===== src/rtl/ram_b1_wr_seq.sv =====
// ram_b1_wr_seq: write-side sequencer for the layer-indexed beta storage of
// the SCAN polar decoder. Takes one (layer, node) command, collects the
// matching beta beats from the PE array and drives the storage write port,
// clearing the lanes the storage does not consume for that layer.
module ram_b1_wr_seq #(
  parameter int P = 64,
  parameter int Q = 6,
  parameter int N = 1024
) (
  input  logic                   clk,
  input  logic                   rst,
  input  logic                   cmd_valid,
  output logic                   cmd_ready,
  input  logic [4:0]             cmd_layer,
  input  logic [$clog2(N)-2:0]   cmd_node,
  input  logic                   d_valid,
  output logic                   d_ready,
  input  logic [2*P*Q-1:0]       d_data,
  output logic [2*P*Q-1:0]       b_in,
  output logic [4:0]             layer_w,
  output logic [$clog2(N)-2:0]   w_address,
  output logic [3:0]             cnta,
  output logic                   w_en,
  output logic                   done,
  output logic                   err,
  output logic                   busy
);

  localparam int HalfW = P * Q;
  localparam int FullW = 2 * P * Q;

  typedef enum logic {IDLE, DATA} state_t;

  state_t                 state_q;
  logic [4:0]             layer_q;
  logic [$clog2(N)-2:0]   node_q;
  logic                   beat_q;
  logic [FullW-1:0]       bIn_q;
  logic [4:0]             layerW_q;
  logic [$clog2(N)-2:0]   wAddress_q;
  logic                   cnta_q;
  logic                   wEn_q;
  logic                   done_q;
  logic                   err_q;
  logic [FullW-1:0]       maskedData_d;
  logic                   lastBeat_d;
  logic                   layerLegal_d;

  // Lanes the storage keeps for a given layer: a prefix of the lower half
  // and a prefix of the upper half, everything else forced to zero.
  function automatic logic [FullW-1:0] keepMask(input logic [4:0] layer);
    logic [FullW-1:0] m;
    int lowW;
    int upW;
    m    = '0;
    lowW = 0;
    upW  = 0;
    case (layer)
      5'd8, 5'd7: begin lowW = HalfW;  upW = HalfW; end
      5'd6:       begin lowW = HalfW;  upW = 0;     end
      5'd2, 5'd3, 5'd4, 5'd5: begin
        lowW = Q << (int'(layer) - 1);
        upW  = lowW;
      end
      5'd1:       begin lowW = 2 * Q;  upW = 0;     end
      default:    begin lowW = 0;      upW = 0;     end
    endcase
    for (int i = 0; i < HalfW; i++) begin
      m[i]         = (i < lowW);
      m[i + HalfW] = (i < upW);
    end
    return m;
  endfunction

  // Beat masking, burst length and command legality from the latched/incoming fields.
  always_comb begin
    maskedData_d = d_data & keepMask(layer_q);
    lastBeat_d   = (layer_q == 5'd8) ? beat_q : 1'b1;
    layerLegal_d = (cmd_layer >= 5'd1) && (cmd_layer <= 5'd8);
  end

  // Command/beat FSM with the registered storage write port.
  always_ff @(posedge clk) begin
    if (rst) begin
      state_q    <= IDLE;
      layer_q    <= '0;
      node_q     <= '0;
      beat_q     <= 1'b0;
      bIn_q      <= '0;
      layerW_q   <= '0;
      wAddress_q <= '0;
      cnta_q     <= 1'b0;
      wEn_q      <= 1'b0;
      done_q     <= 1'b0;
      err_q      <= 1'b0;
    end else begin
      wEn_q  <= 1'b0;
      done_q <= 1'b0;
      err_q  <= 1'b0;
      case (state_q)
        IDLE: begin
          if (cmd_valid) begin
            layer_q <= cmd_layer;
            node_q  <= cmd_node;
            beat_q  <= 1'b0;
            if (layerLegal_d) begin
              state_q <= DATA;
            end else begin
              err_q <= 1'b1;
            end
          end
        end
        DATA: begin
          if (d_valid) begin
            wEn_q      <= 1'b1;
            layerW_q   <= layer_q;
            wAddress_q <= node_q;
            cnta_q     <= beat_q;
            bIn_q      <= maskedData_d;
            if (lastBeat_d) begin
              done_q  <= 1'b1;
              state_q <= IDLE;
            end else begin
              beat_q <= 1'b1;
            end
          end
        end
        default: state_q <= IDLE;
      endcase
    end
  end

  // Handshakes and status follow the state register; write port comes from registers.
  always_comb begin
    cmd_ready = (state_q == IDLE);
    d_ready   = (state_q == DATA);
    busy      = (state_q == DATA);
    b_in      = bIn_q;
    layer_w   = layerW_q;
    w_address = wAddress_q;
    cnta      = {3'b000, cnta_q};
    w_en      = wEn_q;
    done      = done_q;
    err       = err_q;
  end

endmodule


===== config.mk =====
export PLATFORM = asap7
export DESIGN_NAME = ram_b1_wr_seq
export DESIGN_NICKNAME = d
export VERILOG_FILES = /design/src/rtl/ram_b1_wr_seq.sv
export SDC_FILE = /design/constraint.sdc
export NUM_CORES = 2
export LEC_CHECK = 0
export ABC_AREA = 1
export BUFFER_PORTS_ARGS = -buffer_cell BUFx2_ASAP7_75t_R
export CORE_AREA = 2 2 52.5 52.7
export CORNER = TC
export DETAILED_ROUTE_END_ITERATION = 8
export DIE_AREA = 0 0 54.5 54.7
export GPL_ROUTABILITY_DRIVEN = 0
export PLACE_DENSITY_LB_ADDON = 0.25
export RECOVER_POWER = 25
export SYNTH_ARGS = -nofsm -noshare
export SYNTH_HDL_FRONTEND = slang
export SYNTH_SLANG_ARGS = --single-unit

===== constraint.sdc =====
# times in ps, capacitances in fF
create_clock -name clk -period 240 [get_ports clk]
set_input_delay 24 -clock clk [delete_from_list [all_inputs] [get_ports clk]]
set_output_delay 24 -clock clk [all_outputs]
set_load 2 [all_outputs]

===== asap7_excerpts/config.mk =====
# Excerpt of asap7/config.mk
# The design's config.mk overrides what is set with ?=.
export DONT_USE_CELLS          = *x1p*_ASAP7* *xp*_ASAP7*
export DONT_USE_CELLS          += SDF* ICG*
export IO_PLACER_H             ?= M4
export IO_PLACER_V             ?= M5
export PLACE_DENSITY ?= 0.60
export MIN_ROUTING_LAYER       ?= M2
export MIN_CLK_ROUTING_LAYER   ?= M4
export MAX_ROUTING_LAYER       ?= M7

===== asap7_excerpts/tech.lef =====
# Excerpt of asap7/lef/asap7_tech_1x_201209.lef
LAYER M1
  TYPE ROUTING ;
  DIRECTION VERTICAL ;
  PITCH 0.036 ;
  WIDTH 0.018 ;
END M1
LAYER M2
  TYPE ROUTING ;
  DIRECTION HORIZONTAL ;
  WIDTH 0.018 ;
  PITCH 0.045 0.036 ;
END M2
LAYER M3
  TYPE ROUTING ;
  DIRECTION VERTICAL ;
  PITCH 0.036 ;
  WIDTH 0.018 ;
END M3
LAYER M4
  TYPE ROUTING ;
  DIRECTION HORIZONTAL ;
  PITCH 0.048 ;
  WIDTH 0.024 ;
END M4
LAYER M5
  TYPE ROUTING ;
  DIRECTION VERTICAL ;
  PITCH 0.048 ;
  WIDTH 0.024 ;
END M5
LAYER M6
  TYPE ROUTING ;
  DIRECTION HORIZONTAL ;
  PITCH 0.064 ;
  WIDTH 0.032 ;
END M6
LAYER M7
  TYPE ROUTING ;
  DIRECTION VERTICAL ;
  PITCH 0.064 ;
  WIDTH 0.032 ;
  TYPE ROUTING ;
  DIRECTION VERTICAL ;
END M7
# Excerpt of asap7/lef/asap7sc7p5t_28_R_1x_220121a.lef
SITE asap7sc7p5t
  CLASS CORE ;
  SIZE 0.054 BY 0.270 ;
END asap7sc7p5t

===== asap7_excerpts/setRC.tcl =====
# Excerpt of asap7/setRC.tcl
# Resistance in kohm and capacitance in fF, per um of wire. Final timing uses extracted values instead.
set_layer_rc -layer M2 -resistance 4.62311E-02 -capacitance 1.84542E-01
set_layer_rc -layer M3 -resistance 3.63251E-02 -capacitance 1.53955E-01
set_layer_rc -layer M4 -resistance 2.03083E-02 -capacitance 1.89434E-01
set_layer_rc -layer M5 -resistance 1.93005E-02 -capacitance 1.71593E-01
set_layer_rc -layer M6 -resistance 1.18619E-02 -capacitance 1.76146E-01
set_layer_rc -layer M7 -resistance 1.25311E-02 -capacitance 1.47030E-01
set_wire_rc -signal -resistance 3.23151E-02 -capacitance 1.73323E-01
set_wire_rc -clock -resistance 5.13971E-02 -capacitance 1.44549E-01

===== asap7_excerpts/cells.lib =====
/* Parts of the Liberty data used for synthesis and timing (excerpt, values as in the source). It
   holds, for a selection of cell families, the type with the most total area after synthesis. It
   also covers part of the worst setup path after synthesis. Some of that path's arcs have their
   delay table, with only the index points near the path's slews and loads. Where several tables fit
   an arc's edges, the slowest sets its delay; tables that set no delay on this path are left out.
   All files have the units and conditions of the first. Other cells, attributes and tables are
   omitted. */
/* asap7/lib/NLDM/asap7sc7p5t_AO_RVT_TT_nldm_211120.lib.gz */
library (asap7sc7p5t_AO_RVT_TT_nldm_211120) {
  delay_model : table_lookup;
  capacitive_load_unit (1,ff);
  leakage_power_unit : "1pW";
  time_unit : "1ps";
  voltage_unit : "1V";
  nom_temperature : 25;
  nom_voltage : 0.7;
  operating_conditions (PVT_0P7V_25C) {
    process : 1;
    temperature : 25;
    voltage : 0.7;
  }
  lu_table_template (delay_template_7x7_x1) {
    variable_1 : input_net_transition;
    variable_2 : total_output_net_capacitance;
  }
  cell (AO21x1_ASAP7_75t_R) {
    area : 0.08748;
    pin (Y) {
      direction : output;
      function : "(A1 * A2) + (B)";
      timing () {
        related_pin : "A1";
        timing_sense : positive_unate;
        timing_type : combinational;
        cell_fall (delay_template_7x7_x1) {
          index_1 ("10, 20, 40");
          index_2 ("0.72, 1.44, 2.88");
          values ( \
            "21.1685, 24.2102, 29.479", \
            "24.4273, 27.4572, 32.7291", \
            "29.9196, 33.0527, 38.3962" \
          );
        }
      }
    }
    pin (A1) {
      direction : input;
      capacitance : 0.556025;
    }
    pin (A2) {
      direction : input;
      capacitance : 0.57002;
    }
    pin (B) {
      direction : input;
      capacitance : 0.570737;
    }
  }
  cell (AOI21x1_ASAP7_75t_R) {
    area : 0.11664;
    leakage_power () {
      value : 126.959;
    }
    pin (Y) {
      direction : output;
      function : "(!A1 * !B) + (!A2 * !B)";
      timing () {
        related_pin : "B";
        timing_sense : negative_unate;
        timing_type : combinational;
        when : "(A1 * !A2)";
        cell_rise (delay_template_7x7_x1) {
          index_1 ("5, 10, 20");
          index_2 ("0.36, 0.72, 1.44");
          values ( \
            "8.80199, 10.2761, 13.1697", \
            "10.3047, 11.7541, 14.7002", \
            "13.0771, 14.8806, 17.9231" \
          );
        }
      }
    }
    pin (A1) {
      direction : input;
      capacitance : 1.11252;
    }
    pin (A2) {
      direction : input;
      capacitance : 0.963289;
    }
    pin (B) {
      direction : input;
      capacitance : 1.13437;
    }
  }
}
/* asap7/lib/NLDM/asap7sc7p5t_INVBUF_RVT_TT_nldm_220122.lib.gz */
library (asap7sc7p5t_INVBUF_RVT_TT_nldm_211120) {
  lu_table_template (delay_template_7x7_x1) {
    variable_1 : input_net_transition;
    variable_2 : total_output_net_capacitance;
  }
  cell (BUFx3_ASAP7_75t_R) {
    area : 0.08748;
    pin (Y) {
      direction : output;
      function : "A";
      timing () {
        related_pin : "A";
        timing_sense : positive_unate;
        timing_type : combinational;
        cell_fall (delay_template_7x7_x1) {
          index_1 ("10, 20, 40");
          index_2 ("2.88, 5.76, 11.52");
          values ( \
            "20.5664, 24.3236, 30.9962", \
            "24.2364, 27.9728, 34.4761", \
            "30.5576, 34.4179, 41.1153" \
          );
        }
      }
    }
    pin (A) {
      direction : input;
      capacitance : 0.62959;
    }
  }
  cell (INVx1_ASAP7_75t_R) {
    area : 0.04374;
    pin (Y) {
      direction : output;
      function : "!A";
      timing () {
        related_pin : "A";
        timing_sense : negative_unate;
        timing_type : combinational;
        cell_rise (delay_template_7x7_x1) {
          index_1 ("20, 40, 80");
          index_2 ("1.44, 2.88, 5.76");
          values ( \
            "15.2686, 21.1646, 32.4575", \
            "20.6986, 28.2361, 39.9619", \
            "28.1233, 38.7407, 54.3196" \
          );
        }
      }
    }
    pin (A) {
      direction : input;
      capacitance : 0.619928;
    }
  }
}
/* asap7/lib/NLDM/asap7sc7p5t_SEQ_RVT_TT_nldm_220123.lib */
library (asap7sc7p5t_SEQ_RVT_TT_nldm_220123) {
  lu_table_template (delay_template_7x7) {
    variable_1 : input_net_transition;
    variable_2 : total_output_net_capacitance;
  }
  cell (DFFHQNx1_ASAP7_75t_R) {
    area : 0.2916;
    leakage_power () {
      value : 229.737;
    }
    pin (QN) {
      direction : output;
      function : "IQN";
      timing () {
        related_pin : "CLK";
        timing_sense : non_unate;
        timing_type : rising_edge;
        cell_fall (delay_template_7x7) {
          index_1 ("5, 10");
          index_2 ("2.88, 5.76");
          values ( \
            "58.9449, 71.3712", \
            "60.6831, 73.1098" \
          );
        }
      }
    }
    pin (CLK) {
      direction : input;
      capacitance : 0.474736;
    }
    pin (D) {
      direction : input;
      capacitance : 0.558822;
    }
    ff (IQN,IQNN) {
      clocked_on : "CLK";
      next_state : "!D";
    }
  }
}
/* asap7/lib/NLDM/asap7sc7p5t_SIMPLE_RVT_TT_nldm_211120.lib.gz */
library (asap7sc7p5t_SIMPLE_RVT_TT_nldm_211120) {
  lu_table_template (delay_template_7x7_x1) {
    variable_1 : input_net_transition;
    variable_2 : total_output_net_capacitance;
  }
  cell (NAND2x1_ASAP7_75t_R) {
    area : 0.08748;
    leakage_power () {
      value : 91.2355;
    }
    pin (Y) {
      direction : output;
      function : "(!A) + (!B)";
      timing () {
        related_pin : "B";
        timing_sense : negative_unate;
        timing_type : combinational;
        cell_fall (delay_template_7x7_x1) {
          index_1 ("20, 40, 80, 160");
          index_2 ("1.44, 2.88, 5.76");
          values ( \
            "13.1088, 17.7457, 25.9856", \
            "16.8992, 23.1671, 32.7547", \
            "21.3879, 30.0204, 43.0511", \
            "26.6206, 38.4652, 56.308" \
          );
        }
      }
    }
    pin (A) {
      direction : input;
      capacitance : 0.990183;
    }
    pin (B) {
      direction : input;
      capacitance : 0.990331;
    }
  }
}

# [Use of the excerpt's cells after synthesis]
[synth_cell_usage] lib_cell="DFFHQNx1" n=802 area_um2=233.863
[synth_cell_usage] lib_cell="AOI21x1" n=769 area_um2=89.696
[synth_cell_usage] lib_cell="AO21x1" n=769 area_um2=67.272
[synth_cell_usage] lib_cell="NAND2x1" n=582 area_um2=50.913
[synth_cell_usage] lib_cell="INVx1" n=808 area_um2=35.342
[synth_cell_usage] lib_cell="BUFx3" n=94 area_um2=8.223
[synth_cell_usage] lib_cell="types not in the excerpt (15)" n=562 area_um2=55.185
[synth_cell_usage] lib_cell="total" n=4386 area_um2=540.495

# [Slew, load and delay along the worst setup path after synthesis]
# Ideal clock, no wire load.
[synth_path_start] path_kind="register to register" launch_clock_arrival_ps=0.0
[synth_arcs] lib_cell="DFFHQNx1" arc="CLK -> QN" edge_in_out="rise -> fall" input_transition_ps=0.0 load_fF=4.63 arc_delay_ps=64.8
[synth_arcs] lib_cell="INVx1" arc="A -> Y" edge_in_out="fall -> rise" input_transition_ps=46.0 load_fF=3.52 arc_delay_ps=32.6
[synth_arcs] lib_cell="NAND2x1" arc="B -> Y" edge_in_out="rise -> fall" input_transition_ps=40.5 load_fF=1.82 arc_delay_ps=18.6
[synth_arcs] lib_cell="BUFx3" arc="A -> Y" edge_in_out="fall -> fall" input_transition_ps=22.0 load_fF=6.10 arc_delay_ps=29.0
[synth_arcs] lib_cell="BUFx3" arc="A -> Y" edge_in_out="fall -> fall" input_transition_ps=18.4 load_fF=6.20 arc_delay_ps=27.9
[synth_arcs] lib_cell="BUFx2" arc="A -> Y" edge_in_out="fall -> fall" input_transition_ps=18.5 load_fF=5.47 arc_delay_ps=31.0
[synth_arcs] lib_cell="AO21x1" arc="A1 -> Y" edge_in_out="fall -> fall" input_transition_ps=22.8 load_fF=1.13 arc_delay_ps=26.9
[synth_arcs] lib_cell="AOI21x1" arc="B -> Y" edge_in_out="fall -> rise" input_transition_ps=12.7 load_fF=0.56 arc_delay_ps=11.9
[synth_capture] arrival_ps=242.7 t_required_ps=218.9 slack_ps=-23.8

==> flow_metrics.env <==
export IMPL_synth_simple_gate_area_share_pct=9.92
export IMPL_finalMaxSlewViolations=0
export IMPL_syn_to_final_growth_pct=73.0
export IMPL_clkPwrFrac_pct=37.1
export IMPL_final_cells=9448
export IMPL_yosysTopAreaCell="DFFHQNx1"
export IMPL_holdWs_ps=-14.6
export IMPL_firstDrtPassIters=4
export IMPL_fin_ws_ps=-62.6
export IMPL_cpMostUsedCell="BUFx3"
export IMPL_synth_top_cells_by_area="DFFHQNx1 (43%), AOI21x1 (17%), AO21x1 (12%), NAND2x1 (9.4%), INVx1 (6.5%)"
export IMPL_hpwl_mm=23.6
export IMPL_reg2reg_to="b_in[228]"
export IMPL_p_sw_mw=2.93
export IMPL_cts_root_buf="BUFx16f"
export IMPL_clk_pin_slew_worst_paths_ps=17
export IMPL_grt_setup_unrepaired="true"
export IMPL_drive_above_1_share_pct=57.2
export IMPL_hp_class="in -> reg"
export IMPL_setup_viol=790
export IMPL_seq_area_frac_synth_pct=43.3
export IMPL_vias_per_cell=6.58
export IMPL_grt_overflow=0
export IMPL_numCtsBuffers=49
export IMPL_ios=1578
export IMPL_grt_use_total_pct=10.9
export IMPL_drt_total_wl_mm=30.6
export IMPL_drv_cap=0
export IMPL_seqPwrFrac_pct=39.1
export IMPL_cellPowerDensity_nw_per_um2=11700
export IMPL_crit_cells=7
export IMPL_placedCellCount=6433
export IMPL_nNetsFinal=9636
export IMPL_htreeDepth=2
export IMPL_ys_ff_latch=802
export IMPL_tightest_slew_ps=179
export IMPL_worstPathMaxFanout=34
export IMPL_m4WireLength_mm=4.15
export IMPL_drt_iter0_markers=866
export IMPL_cts_sinks=802
export IMPL_yosys_top_cells_count="INVx1 (808), DFFHQNx1 (802), AO21x1 (769), AOI21x1 (769), NAND2x1 (582)"
export IMPL_synth_area_um2=540
export IMPL_startpoint="busy"
export IMPL_nFillCells=11900
export IMPL_grt_pass1_wl_mm=37.6
export IMPL_dr_wl_m3_mm=14.1
export IMPL_vias=62200
export IMPL_synthAdderAreaFrac_pct=0
export IMPL_critPathBufInv=4
export IMPL_die_h_um=54.7
export IMPL_arrival_ps=382
export IMPL_post_drt_wl_per_cell_um=3.24
export IMPL_crit_required_ps=319
export IMPL_fin_util_pct=36.7
export IMPL_cts_tree="done"
export IMPL_async_flop_share_pct=0
export IMPL_first_global_vias=48900
export IMPL_hold_viol=93
export IMPL_syn_inst=4386
export IMPL_leakage_nw=954
export IMPL_critPathMaxStageDelay_ps=57
export IMPL_post_route_period_util_pct=126
export IMPL_initial_core_util_pct=21.2
export IMPL_worst_r2r_cell_count=7
export IMPL_crit_slowest_cell="DFFHQNx1"
export IMPL_synth_xor_area_share_pct=0
export IMPL_synth_cell_types=21
export IMPL_diodes=0
export IMPL_path_class="reg -> reg"
export IMPL_p_int_mw=7.97
export IMPL_synth_top_cell_area_share_pct=43.3
export IMPL_clock_latency_ps=95
export IMPL_synth_warnings=1
export IMPL_skew_ps=8.52
export IMPL_r2r_setup_slack_ps=-63
export IMPL_vdd_drop_max_mv=6.52
export IMPL_synthFlopType="DFFHQNx1"
export IMPL_maxSlewHeadroom_pct=44.1
export IMPL_min_period_ps=303
export IMPL_core_um2=2550
export IMPL_ant_nets=0
export IMPL_start_kind="flip-flop"
export IMPL_synth_compound_area_share_pct=34.4
export IMPL_die_area_um2=2980
export IMPL_num_rows=187
export IMPL_clock_path_buffers=3
export IMPL_die_w_um=54.5
export IMPL_crit_chain="INVx2 > NAND2x2 > BUFx3 > BUFx3 > BUFx3 > AO21x1 > AOI21x1"
export IMPL_portBuffers=1574
export IMPL_grt_max_degree=62
export IMPL_setup_worst_path_end="b_in[228]"
export IMPL_tns_ps=-31086
export IMPL_cp_end_kind="flip-flop"
export IMPL_combPwrFrac_pct=23.7
export IMPL_drc_errors=0
export IMPL_path_delay_family="buffers and inverters"
export IMPL_wl_m2_mm=9.77
export IMPL_fmax_mhz=3300
export IMPL_r2r_start="busy"
export IMPL_violations="hold timing, setup timing"
export IMPL_syn_area_per_cell_um2=0.123
export IMPL_synth_comb_area_leader="compound AO/OA/AOI/OAI gates"
export IMPL_swShare_pct=26.9
export IMPL_synth_most_common_cell="INVx1"
export IMPL_status="finished with violations"
through the flow:
step	hold slack [ps]	setup WS [ps]	total power, mW	area [um^2]
3_3_place_gp	45.3	-56.7	6.00	678
2_1_floorplan	26.4	-8.07	5.32	547
6_report	-14.6	-62.6	10.9	935
4_1_cts	-64.0	-50.9	10.4	805
3_5_place_dp	45.6	-60.3	6.00	678
5_1_grt	-24.9	-74.2	11.1	935
worst min path at each step:
stage	from	endpoint	slack, ps	cells past startpoint
after floorplan	d_data[0]	b_in[0]	26	2
after global placement	d_data[12]	b_in[12]	45	3
after detailed placement	d_data[59]	b_in[59]	46	3
after CTS	d_data[211]	b_in[211]	-64	3
after global routing	d_data[324]	b_in[324]	-25	5
final	d_data[350]	b_in[350]	-15	5
what timing repair did:
item / 4_1_cts / 5_1_grt
hold buffers: 1308 / 1575
endpoints found under the hold margin: 785 / 784
cloned: 7 / 17
setup buffers: 5 / 19
pin swaps: 6 / 23
resized for setup: 47 / 184
endpoints found under the setup margin: 994 / 851
cell usage in the layout, fill, tap and decap left out:
master / n
BUFx2: 4461
INVx1: 806
DFFHQNx1: 801
AO21x1: 769
AOI21x1: 769
NAND2x1: 448
OAI21x1: 195
BUFx6f: 152
NAND2x2: 138
BUFx3: 101
OA21x2: 60
BUFx12f: 52
BUFx24: 51
BUFx10: 14
BUFx4f: 13
BUFx16f: 10
NOR2x1: 8
AND2x2: 5
INVx8: 4
INVx3: 4
BUFx4: 4
BUFx8: 4
AND3x1: 3
TIELOx1: 3
INVx2: 2
NOR2x2: 2
NOR3x1: 2
NAND3x1: 1
INVx6: 1
CKINVDCx6p67: 1
DFFHQNx2: 1
state kept, by name, indices dropped and copies added, names as in the netlist:
name,cells
done,1
cnta_q,1
busy,1
node_q,9
layer_w,5
w_en,1
w_address,9
err,1
beat_q,1
b_in,768
layer_q,5
worst register-to-register path, stage delays in order, from the launching register on:
cell      delay (ps)
DFFHQNx1          57
INVx2             17
NAND2x2           22
BUFx3             27
BUFx3             26
BUFx3             59
AO21x1            62
AOI21x1           16
routing by layer:
layer / up-vias / part of all wire [%] / track usage, %
M1: 22700 / - / -
M2: 33000 / 32 / 21.2
M3: 5169 / 46 / 20.9
M4: 1269 / 14 / 6.24
M5: 24 / 8.4 / 5.51
M6: 8 / 0.049 / 0
M7: - / 0.0098 / 0.0944
final cells by class:
type,count,area (um^2),area share [%]
tie,3,0.131,0.0140
multi-input combinational,2400,247,26.4
clock inverter,9,1.20,0.128
clock buffer,77,26.5,2.83
sequential,802,234,25.0
inverter,809,35.5,3.80
tap,563,16.4,1.76
timing repair buffer,4785,374,40.0
logic make-up (layout without fill, tap and decap cells):
family,after synthesis,after routing
flops,802,802
other cells,1,3
buf+inv,1183,5680
compound gates,1793,1793
simple gates,607,607
power by group through the flow:
stage / Clock (mW) / Sequential [mW] / Combinational (mW)
after detailed placement: 0 / 4.40 / 1.59
after floorplan: 0 / 4.38 / 0.934
after global routing: 4.19 / 4.26 / 2.68
after CTS: 4.08 / 4.27 / 2.02
final: 4.05 / 4.27 / 2.59
after global placement: 0 / 4.40 / 1.60
No activity file was read; power rests on OpenSTA's default activity.
